$ cat src/rtl/cpu_types_pkg.sv
// Shared types for the cache/RAM side of the CPU: word type, RAM handshake state
// and the coherence bus controller's state encoding.
package cpu_types_pkg;

  typedef logic [31:0] word_t;

  typedef enum logic [1:0] {
    FREE   = 2'd0,
    BUSY   = 2'd1,
    ACCESS = 2'd2,
    ERROR  = 2'd3
  } ramstate_t;

  typedef enum logic [2:0] {
    IDLE  = 3'd0,
    ARB   = 3'd1,
    SNOOP = 3'd2,
    C2C   = 3'd3,
    MEM   = 3'd4
  } bus_state_t;

endpackage

$ cat src/rtl/coherence_bus_arbiter_rr_arbiter.sv
// Combinational round-robin pick: the first requester strictly after ptr_i wins,
// so the last-served index ends up with the lowest priority.
module rr_arbiter #(
  parameter int N  = 2,
  parameter int GW = (N > 1) ? $clog2(N) : 1
) (
  input  logic [N-1:0]  req_i,
  input  logic [GW-1:0] ptr_i,
  output logic [GW-1:0] win_o,
  output logic          win_valid_o
);

  int            k;
  logic [GW-1:0] sel;

  always_comb begin
    win_o       = '0;
    win_valid_o = 1'b0;
    k           = 0;
    sel         = '0;
    for (int i = 1; i <= N; i++) begin
      k = int'(ptr_i) + i;
      if (k >= N) k = k - N;
      sel = GW'(k);
      if (!win_valid_o && req_i[sel]) begin
        win_valid_o = 1'b1;
        win_o       = sel;
      end
    end
  end

endmodule

$ cat src/rtl/coherence_bus_arbiter.sv
// Shared-RAM coherence controller: round-robin data ownership, snoop broadcast,
// cache-to-cache forwarding with writeback, block transfers; I-fetch only when idle.
module coherence_bus_arbiter
  import cpu_types_pkg::*;
#(
  parameter int CPUS          = 2,
  parameter int BLOCK_WORDS   = 2,
  parameter int SNOOP_TIMEOUT = 16
) (
  input  logic                  CLK,
  input  logic                  nRST,
  input  logic [CPUS-1:0]       iREN,
  input  word_t [CPUS-1:0]      iaddr,
  output logic [CPUS-1:0]       iwait,
  output word_t [CPUS-1:0]      iload,
  input  logic [CPUS-1:0]       dREN,
  input  logic [CPUS-1:0]       dWEN,
  input  word_t [CPUS-1:0]      daddr,
  input  word_t [CPUS-1:0]      dstore,
  output logic [CPUS-1:0]       dwait,
  output word_t [CPUS-1:0]      dload,
  input  logic [CPUS-1:0]       ccwrite,
  input  logic [CPUS-1:0]       cctrans,
  output logic [CPUS-1:0]       ccwait,
  output logic [CPUS-1:0]       ccinv,
  output word_t [CPUS-1:0]      ccsnoopaddr,
  output logic                  ramREN,
  output logic                  ramWEN,
  output word_t                 ramaddr,
  output word_t                 ramstore,
  input  word_t                 ramload,
  input  ramstate_t             ramstate,
  output logic                  snoop_err
);

  localparam int GW  = (CPUS > 1) ? $clog2(CPUS) : 1;
  localparam int WCW = (BLOCK_WORDS > 1) ? $clog2(BLOCK_WORDS) : 1;
  localparam int TCW = $clog2(SNOOP_TIMEOUT + 1);

  bus_state_t     state_q, state_d;
  logic [GW-1:0]  g_q, g_d, s_q, s_d;
  logic [GW-1:0]  iptr_q, iptr_d, dptr_q, dptr_d;
  logic [WCW-1:0] wc_q, wc_d;
  logic [TCW-1:0] tc_q, tc_d;

  logic [GW-1:0]   i_win, d_win;
  logic            i_vld, d_vld;
  logic            acc, req_g;
  logic [CPUS-1:0] oth_write, oth_trans;

  rr_arbiter #(.N(CPUS), .GW(GW)) u_iarb (
    .req_i       (iREN),
    .ptr_i       (iptr_q),
    .win_o       (i_win),
    .win_valid_o (i_vld)
  );

  rr_arbiter #(.N(CPUS), .GW(GW)) u_darb (
    .req_i       (dREN | dWEN),
    .ptr_i       (dptr_q),
    .win_o       (d_win),
    .win_valid_o (d_vld)
  );

  always_ff @(posedge CLK or negedge nRST) begin
    if (!nRST) begin
      state_q <= IDLE;
      g_q     <= '0;
      s_q     <= '0;
      wc_q    <= '0;
      tc_q    <= '0;
      iptr_q  <= GW'(CPUS - 1);
      dptr_q  <= GW'(CPUS - 1);
    end else begin
      state_q <= state_d;
      g_q     <= g_d;
      s_q     <= s_d;
      wc_q    <= wc_d;
      tc_q    <= tc_d;
      iptr_q  <= iptr_d;
      dptr_q  <= dptr_d;
    end
  end

  always_comb begin
    state_d     = state_q;
    g_d         = g_q;
    s_d         = s_q;
    wc_d        = wc_q;
    tc_d        = tc_q;
    iptr_d      = iptr_q;
    dptr_d      = dptr_q;
    iwait       = '1;
    iload       = '0;
    dwait       = '1;
    dload       = '0;
    ccwait      = '0;
    ccinv       = '0;
    ccsnoopaddr = '0;
    ramREN      = 1'b0;
    ramWEN      = 1'b0;
    ramaddr     = '0;
    ramstore    = '0;
    snoop_err   = 1'b0;
    // ERROR falls through as not-ACCESS, so the requester simply keeps waiting
    acc         = (ramstate == ACCESS);
    req_g       = dREN[g_q] | dWEN[g_q];
    oth_write   = ccwrite;
    oth_write[g_q] = 1'b0;
    oth_trans   = cctrans;
    oth_trans[g_q] = 1'b0;

    if (nRST) begin
      unique case (state_q)
        IDLE: begin
          if (|(dREN | dWEN)) begin
            state_d = ARB;
          end else if (i_vld) begin
            ramREN       = 1'b1;
            ramaddr      = iaddr[i_win];
            iload[i_win] = ramload;
            iwait[i_win] = !acc;
            if (acc) iptr_d = i_win;
          end
        end
        ARB: begin
          ccwait = '1;
          if (d_vld) begin
            g_d     = d_win;
            wc_d    = '0;
            tc_d    = '0;
            state_d = SNOOP;
          end else begin
            state_d = IDLE;
          end
        end
        SNOOP: begin
          ccwait      = '1;
          ccwait[g_q] = 1'b0;
          for (int j = 0; j < CPUS; j++) begin
            if (GW'(j) != g_q) begin
              ccsnoopaddr[j] = daddr[g_q];
              ccinv[j]       = ccwrite[g_q];
            end
          end
          if (|oth_trans) begin
            if (tc_q == TCW'(SNOOP_TIMEOUT - 1)) begin
              snoop_err = 1'b1;
              state_d   = MEM;
            end else begin
              tc_d = tc_q + 1'b1;
            end
          end else if (|oth_write) begin
            // descending scan leaves the lowest dirty holder as supplier
            for (int j = CPUS - 1; j >= 0; j--) begin
              if (oth_write[j]) s_d = GW'(j);
            end
            state_d = C2C;
          end else begin
            state_d = MEM;
          end
        end
        C2C, MEM: begin
          if (!req_g) begin
            state_d = IDLE;
            dptr_d  = g_q;
          end else begin
            if (state_q == C2C) begin
              ccwait[s_q] = 1'b1;
              dload[g_q]  = dstore[s_q];
              ramWEN      = 1'b1;
              ramaddr     = daddr[s_q];
              ramstore    = dstore[s_q];
              dwait[s_q]  = !acc;
            end else begin
              dload[g_q]  = ramload;
              ramREN      = dREN[g_q];
              ramWEN      = dWEN[g_q];
              ramaddr     = daddr[g_q];
              ramstore    = dstore[g_q];
            end
            dwait[g_q] = !acc;
            if (acc) begin
              if (wc_q == WCW'(BLOCK_WORDS - 1)) begin
                wc_d    = '0;
                state_d = IDLE;
                dptr_d  = g_q;
              end else begin
                wc_d = wc_q + 1'b1;
              end
            end
          end
        end
        default: state_d = IDLE;
      endcase
    end
  end

endmodule

$ cat config.mk
export PLATFORM = ihp-sg13g2
export DESIGN_NAME = coherence_bus_arbiter
export DESIGN_NICKNAME = d
export VERILOG_FILES = /design/src/rtl/cpu_types_pkg.sv /design/src/rtl/coherence_bus_arbiter_rr_arbiter.sv /design/src/rtl/coherence_bus_arbiter.sv
export SDC_FILE = /design/constraint.sdc
export NUM_CORES = 1
export LEC_CHECK = 0
export ABC_AREA = 1
export ABC_CLOCK_PERIOD_IN_PS = 1100
export BUFFER_PORTS_ARGS = -buffer_cell sg13g2_buf_1
export CAP_MARGIN = 20
export CELL_PAD_IN_SITES_DETAIL_PLACEMENT = 0
export CELL_PAD_IN_SITES_GLOBAL_PLACEMENT = 2
export CORE_UTILIZATION = 18
export CTS_BUF_LIST = sg13g2_buf_2 sg13g2_buf_4 sg13g2_buf_8
export DETAILED_ROUTE_END_ITERATION = 10
export PLACE_DENSITY = 0.8
export SETUP_SLACK_MARGIN = 0.4
export SLEW_MARGIN = 30
export SYNTH_ARGS = -nofsm -noshare
export SYNTH_HDL_FRONTEND = slang
export SYNTH_HIERARCHICAL = 1
export SYNTH_SLANG_ARGS = --single-unit
export TNS_END_PERCENT = 5
$ cat constraint.sdc
create_clock -name CLK -period 1.1 [get_ports CLK]
set_input_delay 0.055 -clock CLK [delete_from_list [all_inputs] [get_ports CLK]]
set_output_delay 0.055 -clock CLK [all_outputs]
set_load 0.05 [all_outputs]
# --- Word-level counts from Yosys, hierarchy flattened ---
# Index checks and enable logic that the tools add are counted.
word_totals:
  input_bits: 238
  output_inout_bits: 267
  wordCells: 210
  ff_bits: 13
classes:
  add_sub_neg: 10
  eq_ne: 17
  mux: 125
  reduce_logical: 23
  bitwise: 14
  magnitude_cmp: 14
op_table:
  columns: ["op", "count"]
  rows:
  - ["$mux 32", 23]
  - ["$mux 64", 10]
  - ["$and 64x64->64", 3]
  - ["$demux 32 s1", 2]
  - ["$pmux 32 s2", 1]
  - ["$mux 1", 53]
  - ["$mux 2", 17]
  - ["$reduce_and 5->1", 5]
  - ["$mux 3", 7]
  - ["$ne 2x2->1 const B", 8]
  - ["$mux 5", 3]
  - ["$lt 1x2->1 const B", 7]
  - ["$pmux 3 s4", 1]
  - ["$pmux 5 s2", 1]
  - ["$ne 3x3->1 const B", 3]
  - ["$reduce_or 2->1", 4]
  - ["$add 1x2->3 const B", 2]
  - ["$eq 3x2->1 const B", 2]
  - ["$ge 3x2->1 const B", 2]
  - ["$not 2->2", 3]
  - ["$or 2x2->2", 3]
  - ["$pmux 2 s3", 1]
  - ["$reduce_bool 2->1", 3]
  - ["$add 5x1->5 const B", 1]
  - ["20 further kinds", 38]

# --- Logic depth before layout (Yosys ltp) ---
# Gate-level depths: netlist (run 1).
depth:
  ltp_word: 19
  mapped_depth: 12

# --- Cells and area by module ---
# The synthesis (run 1) kept the hierarchy.
by_module_without_submodules:
  columns: ["module", "instances", "cells_each", "area_per_inst_um2"]
  rows:
  - ["coherence_bus_arbiter", 1, 980, 8377.0]
  - ["rr_arbiter", 2, 3, 34.5]

# --- Least setup slack after synthesis (run 1) ---
# No wires, ideal clock.
synth_path:
  path_type: "reg2out"
  from: "register iptr_q"
  to: "output iload[33] in the netlist's numbering"
  arrival_time_ns: 1.243
  stages_incl_launch_ff: 8
  required_time_ns: 1.045
  n_path_buf: 3
  setup_slack_ns: -0.198
  path_cell_list: "dfrbpq_1 -> inv_1 -> a21oi_2 -> buf_1 -> buf_2 -> nand2_1 -> buf_1 -> nor3_1"
synth_rtl:
  columns: ["item", "line_no", "rtl"]
  rows:
  - ["start, declared", "coherence_bus_arbiter.sv:42", "logic [GW-1:0] iptr_q, iptr_d, dptr_q, dptr_d;"]
  - ["start signal, assigned", "coherence_bus_arbiter.sv:72", "iptr_q <= GW'(CPUS - 1);"]
  - ["start signal, assigned", "coherence_bus_arbiter.sv:80", "iptr_q <= iptr_d;"]
  - ["end, declared", "coherence_bus_arbiter.sv:15", "output word_t [CPUS-1:0] iload,"]

==> reports/metrics.yaml, run 1 <==
ys_ff_latch: 13
clkTransAtPathRegs_ps: 30
drc_errors: 0
required_ps: 1040
insertion_delay_ps: 130
via_per_inst: 5.12
rsz0062_at_grt: "true"
portBuffers: 504
slew_headroom_pct: 88.8
root_buffer: "buf_8"
overflow: 0
dieWidth_um: 252
wl_per_cell_um: 30.4
netlist_area_um2: 8450
setup_viol: 277
final-max-slew-violation-count: 0
drt_pass1_iterations: 4
yosysSeqAreaShare_pct: 7.54
drt_iter0_markers: 432
routed-via-count: 8317
avgSynthCellArea_um2: 8.57
grt_pass1_vias: 8760
finalCritPeriodShare_pct: 130
hold_depth: 5
path_class: "reg -> out"
cts_tree: "done"
grt_usage_pct: 9.63
peakVddDrop_mv: 31.6
endpoint_kind: "output pin"
yosysWarnings: 5
cts_buffers: 3
synth_area_leaders: "nand2_1 (15%), nor2_1 (15%), o21ai_1 (14%)"
place_hpwl_mm: 44.4
dp_worst_setup_slack_ps: -204
hold_viol: 0
antenna_found_initial: 0
antenna_left: 0
worst_pin_slew_ps: 280
violations: "negative setup slack"
initial_core_util_pct: 18.5
crit_path_max_fanout: 8
finalClockSkew_ps: 3.46
status: "finished with violations"
dp_cells: 1605
syn_nets: 1224
timing.rr.start: "state_q[0]"
synth_top_cell_by_area: "nand2_1"
die_y_um: 252
hold-path-endpoint: "s_q"
r2r_setup_slack_ps: -130
start_kind: "flop"
globalplace.congestion: 0.634
clockBufferDepth: 2
drv_fanout: 0
fp.dieArea_um2: 63300
postRouteWirelength_mm: 49.3
drive_above_1_share_pct: 43.6
crit_arrival_ps: 1370
grt_pass1_wl_mm: 68.4
synthCells: 986
ys_types: 26
core_um2: 45700
worst_slack_ps: -325
totalNegativeSetupSlack_ps: -60390
area_growth_pct: 137
p_leak_uw: 1.84
power_density_nw_per_um2: 496
hold_class: "in -> reg"
diodes: 0
utilization_pct: 43.8
num_tap_cells: 0
fmax_ghz: 0.702
min-delay-start: "ccwrite[0]"
synth.top_cell.area_share_pct: 15.5
dr_wl_metal4_um: 501
finalWorstPathRequiredPeriod_ps: 1420
placementRows: 56
final_cells: 1625
htree_levels: 1
nets: 1864
clock_sinks: 13
grt_max_degree: 9
wl_metal2_mm: 23.5
reg2reg_to: "tc_q[2]"
ios: 505
rr_worst_depth: 12
wl_metal3_mm: 25.3
cap_viol_max_count: 0
==> registers in the layout (all words and copies together) (netlist names) <==
register and count:
dptr_q 1, state_q 3, g_q 1, iptr_q 1, tc_q 5, s_q 1
wc_q 1
==> power by group <==
part	internal [uW]	switching, uW	total [uW]
registers	851	66.4	918
clock network	205	132	338
logic	3930	4770	8690
==> cells in the mapped netlist <==
master	n
and2_1	1
buf_1	36
inv_4	7
nor2_2	4
a22oi_1	1
nand3_1	48
nand4_1	3
nor2_1	172
inv_1	145
nor3_2	1
nand2_1	180
buf_4	24
a21oi_2	3
nand2_2	6
nor3_1	67
inv_2	4
a21oi_1	76
xnor2_1	1
buf_8	1
nor2b_2	1
nand3b_1	1
nand2b_1	38
buf_2	17
nor2b_1	6
o21ai_1	130
dfrbpq_1	13
==> cell type report <==
type	instances	area, um2
Timing Repair Buffer	713	11000
Clock buffer	3	70.8
Multi-Input combinational cell	739	7440
Inverter	156	904
Sequential cell	13	642
Fill cell	2940	25700
Clock inverter	1	5.44
==> placed cells by master (no fill, tap or decap) <==
cell      count
a21oi_2      32
a21oi_1      47
o21ai_1     130
nand3_1      48
nor3_1        2
buf_16        8
a22oi_1       1
nor2b_2       3
buf_8       324
nor2_1       14
buf_1       323
nor2_2      162
dfrbpq_1     10
nand4_1       3
nand2_2      34
buf_4        27
xnor2_1       1
and2_2        1
nor2b_1       4
nand3b_1      1
dfrbpq_2      3
inv_4         8
inv_2         6
nor3_2       66
buf_2        34
nand2_1     152
nand2b_1     38
inv_1       143
==> stage by stage <==
step / instance area, um2 / power [uW] / hold WS (ps)
final: 20000 / 9950 / 260
after global routing: 20000 / 10600 / 268
after CTS: 19700 / 9620 / 255
after detailed placement: 19000 / 8720 / 283
after global placement: 19000 / 8680 / 280
after floorplan: 9600 / 5230 / 152
==> routing by layer <==
| metal | vias to the layer above | part of all wire (%) | global-route usage, % |
|---|---|---|---|
| Metal5 | - | 0 | 0 |
| Metal4 | 0 | 1.0 | 0.0481 |
| Metal3 | 103 | 51 | 17.6 |
| Metal2 | 3835 | 48 | 21.1 |
| Metal1 | 4379 | - | - |
==> timing repair <==
item | in CTS | in global routing
resized for setup | 87 | 50
hold buffers | 0 | 0
pin swaps | 49 | 39
setup endpoints to repair | 280 | 280
setup buffers | 11 | 5
==> critical path: stages (launching register included) <==
cell	delay (ps)
dfrbpq_2	190
inv_2	30
nand3_1	100
buf_8	110
nor2_2	80
inv_4	60
buf_8	100
buf_8	80
o21ai_1	200
a21oi_2	90
nor2_2	80
buf_8	100
==> worst max-delay path by stage <==
stage,slack (ps),depth (start not counted),end,start
after global placement,-170,10,iload[42],state_q[1]
after floorplan,-30,8,ramaddr[0],state_q[1]
after CTS,-310,12,dload[9],state_q[2]
final,-320,11,dload[47],state_q[2]
after global routing,-430,13,ramaddr[26],state_q[2]
after detailed placement,-200,10,ramaddr[15],state_q[1]
==> cells by family (layout without fill, tap and decap cells) <==
logic type | Yosys count | count (layout) | share of synthesized area, %
AOI/OAI and AO/OA | 210 | 210 | 22.8
DFF | 13 | 13 | 7.54
buffers and inverters | 234 | 873 | 19.9
and+or+nand+nor | 528 | 528 | 49.6
xor gates and xnor gates | 1 | 1 | 0.172
Power figures use the tool's default switching activity.
==> run 2: changes to the inputs <==
- ABC_CLOCK_PERIOD_IN_PS: 1100 -> not set
- CORE_UTILIZATION: 18 -> 20
- PLACE_DENSITY: 0.8 -> 0.88
- SYNTH_HIERARCHICAL: 1 -> not set
- clock period: 1.1 -> 1.75 ns (I/O delays scaled with it)
==> reports/metrics.yaml, run 2 <==
status: "finished, final reports clean"
dpl_cell_area_um2: 15500
power_density_nw_per_um2: 301
wl_metal3_mm: 23.5
worst_pin_slew_ps: 322
ys_types: 24
largest_reg_flops: 5
power_frac_clock_pct: 3.9
utilization_pct: 41.6
start_kind: "flop"
fp.dieArea_um2: 58500
postRouteWirelength_mm: 47.6
fmax_ghz: 0.670
htree_levels: 1
fin_area_um2: 17500
place_hpwl_mm: 41.9
clkTransAtPathRegs_ps: 30
p_leak_uw: 1.70
crit_path_max_fanout: 7
dp_worst_setup_slack_ps: 114
timing.rr.start: "state_q[2]"
grt_pass1_vias: 8702
use_metal3_pct: 17.8
design_power_total_uw: 5280
drive_above_1_share_pct: 29.2
endpoint_kind: "output pin"
synthCells: 1014
clock_sinks: 13
max_stage_delay_ps: 200
routed-via-count: 8401
synth_common_cells: "nand2_1 (208), nor2_1 (205), inv_1 (148)"
top_usage_layer: "Metal2"
placementRows: 54
finalCritPeriodShare_pct: 85.3
ios: 505
cts_buffers: 3
drv_fanout: 0
slew_headroom_pct: 87.2
yosysWarnings: 1
root_buffer: "buf_8"
cts_hold_buf: 0
path_buf_inv: 7
core_um2: 42100
syn_nets: 1252
via_per_inst: 5.20
grt_pass1_wl_mm: 67.4
finalWorstPathRequiredPeriod_ps: 1490
p_switching_uw: 2690
area_growth_pct: 105
drt_iter0_markers: 629
portBuffers: 504
r2r_setup_slack_ps: 270
grt_usage_pct: 10.2
drc_errors: 0
required_ps: 1660
antenna_left: 0
cp_cell_sequence: "inv_2 -> nand3_1 -> buf_4 -> nand2_2 -> inv_2 -> nor2_2 -> nand2_2 -> inv_8 -> nand2_2 -> buf_8 -> buf_1 -> nor2_2 -> buf_8"
ys_ff_latch: 13
peakVddDrop_mv: 10.6
rsz0062_at_grt: "true"
finalClockSkew_ps: 1.88
p_int_uw: 2590
hold_class: "in -> reg"
dr_wl_metal4_mm: 1.24
reg2reg_to: "dptr_q"
dieWidth_um: 242
largest_registers: "tc_q: 5 flops, state_q: 3 flops"
drt_pass1_iterations: 5
wl_metal2_mm: 22.9
insertion_delay_ps: 130
die_y_um: 242
crit_arrival_ps: 1410
hold_depth: 4
mostFrequentLayoutCell: "buf_1"
final-max-slew-violation-count: 0
synth.top_cell.area_share_pct: 17.6
totalNegativeSetupSlack_ps: 0
synth_top_cell_by_area: "nand2_1"
worst_slack_ps: 257
p_comb_share_pct: 84.7
globalplace.congestion: 0.641
nets: 1854
initial_core_util_pct: 20.3
netlist_area_um2: 8570
post-synth-top-count-cell: "nand2_1"
grt_max_degree: 9
most-common-layout-cells: "buf_1 (370), buf_8 (220), nand2_1 (189)"
path_class: "reg -> out"
switching_share_pct: 50.9
wl_per_cell_um: 29.5
cap_viol_max_count: 0
rr_worst_depth: 17
synth-main-ff-cell: "dfrbpq_1"
hold_viol: 0
setup_viol: 0
yosysSeqAreaShare_pct: 7.43
num_tap_cells: 0
hold-path-endpoint: "s_q"
globalRoutemetal2Util_pct: 23.7
cts_tree: "done"
critical-path-top-delay-family: "buffers and inverters"
critPathMostFrequentCell: "nand2_2"
clockBufferDepth: 2
overflow: 0
power_frac_seq_pct: 11.4
avgSynthCellArea_um2: 8.45
crit_slowest_cell: "dfrbpq_2"
metal4_usage_pct: 0.0747
antenna_found_initial: 0
diodes: 0
min-delay-start: "ccwrite[0]"
synth_area_leaders: "nand2_1 (18%), nor2_1 (17%), o21ai_1 (11%)"
regMostFlops: "tc_q"
==> run 2: cell count changes in the layout (fill, tap and decap cells not counted), sizes merged, moves of 5 or more <==
cell    before  now
o21ai      130  104
nor2       176  208
nor3        68   38
nand2b      38   70
nand3       48   53
nand2      186  212
buf        716  678
==> run 2: worst max-delay path by stage <==
stage	cells past startpoint	endpoint	slack, ps	startpoint
final	13	dload[58]	260	state_q[2]
after floorplan	13	dload[33]	390	state_q[2]
after global placement	10	ramaddr[1]	120	state_q[2]
after global routing	18	dptr_q	160	state_q[2]
after CTS	11	dload[31]	320	state_q[2]
after detailed placement	11	ramaddr[1]	110	state_q[2]
==> run 2: what timing repair did <==
item,CTS,global route
pin swaps,22,18
endpoints found under the setup margin,256,264
setup buffers,31,9
resized for setup,297,46
==> run 2: metrics by stage <==
step           hold WS (ps)  instances
2_1_floorplan           185       1014
3_3_place_gp            276       1571
3_5_place_dp            280       1571
4_1_cts                 236       1606
5_1_grt                 260       1615
6_report                242       1615
==> run 2: worst register-to-register path: stages (launching register included) <==
cell      delay (ps)
dfrbpq_2         200
inv_2             30
nand3_1           90
buf_4            110
nand2_2           50
inv_2             40
nor2_2            80
buf_1             80
buf_1             60
buf_2             70
buf_2             70
buf_2             70
buf_2             70
buf_1             60
buf_1             60
buf_2             70
nand2_2           60
o21ai_1           80
==> run 2: cell families after synthesis <==
logic type	Yosys count	synth area share (%)
compound gates	181	19.2
xor+xnor	1	0.169
buf+inv	231	19.3
flops	13	7.43
simple gates	588	53.9
==> run 2: per-layer routing <==
| layer | part of all wire [%] | vias to the layer above |
|---|---|---|
| Metal5 | 0.046 | - |
| Metal4 | 2.6 | 2 |
| Metal3 | 49 | 229 |
| Metal2 | 48 | 3842 |
| Metal1 | - | 4328 |
==> run 2: power groups by stage <==
stage | sequential (uW) | combinational (uW) | clock, uW
after floorplan | 566 | 2170 | 0
after global placement | 591 | 3660 | 0
after detailed placement | 594 | 3660 | 0
after CTS | 598 | 4310 | 212
after global routing | 608 | 4780 | 222
final | 600 | 4470 | 208
==> run 2: layout make-up <==
class,instances,area (um2)
Clock buffer,3,70.8
Fill cell,2845,24600
Inverter,153,869
Timing Repair Buffer,675,9070
Clock inverter,1,5.44
Sequential cell,13,644
Multi-Input combinational cell,770,6880
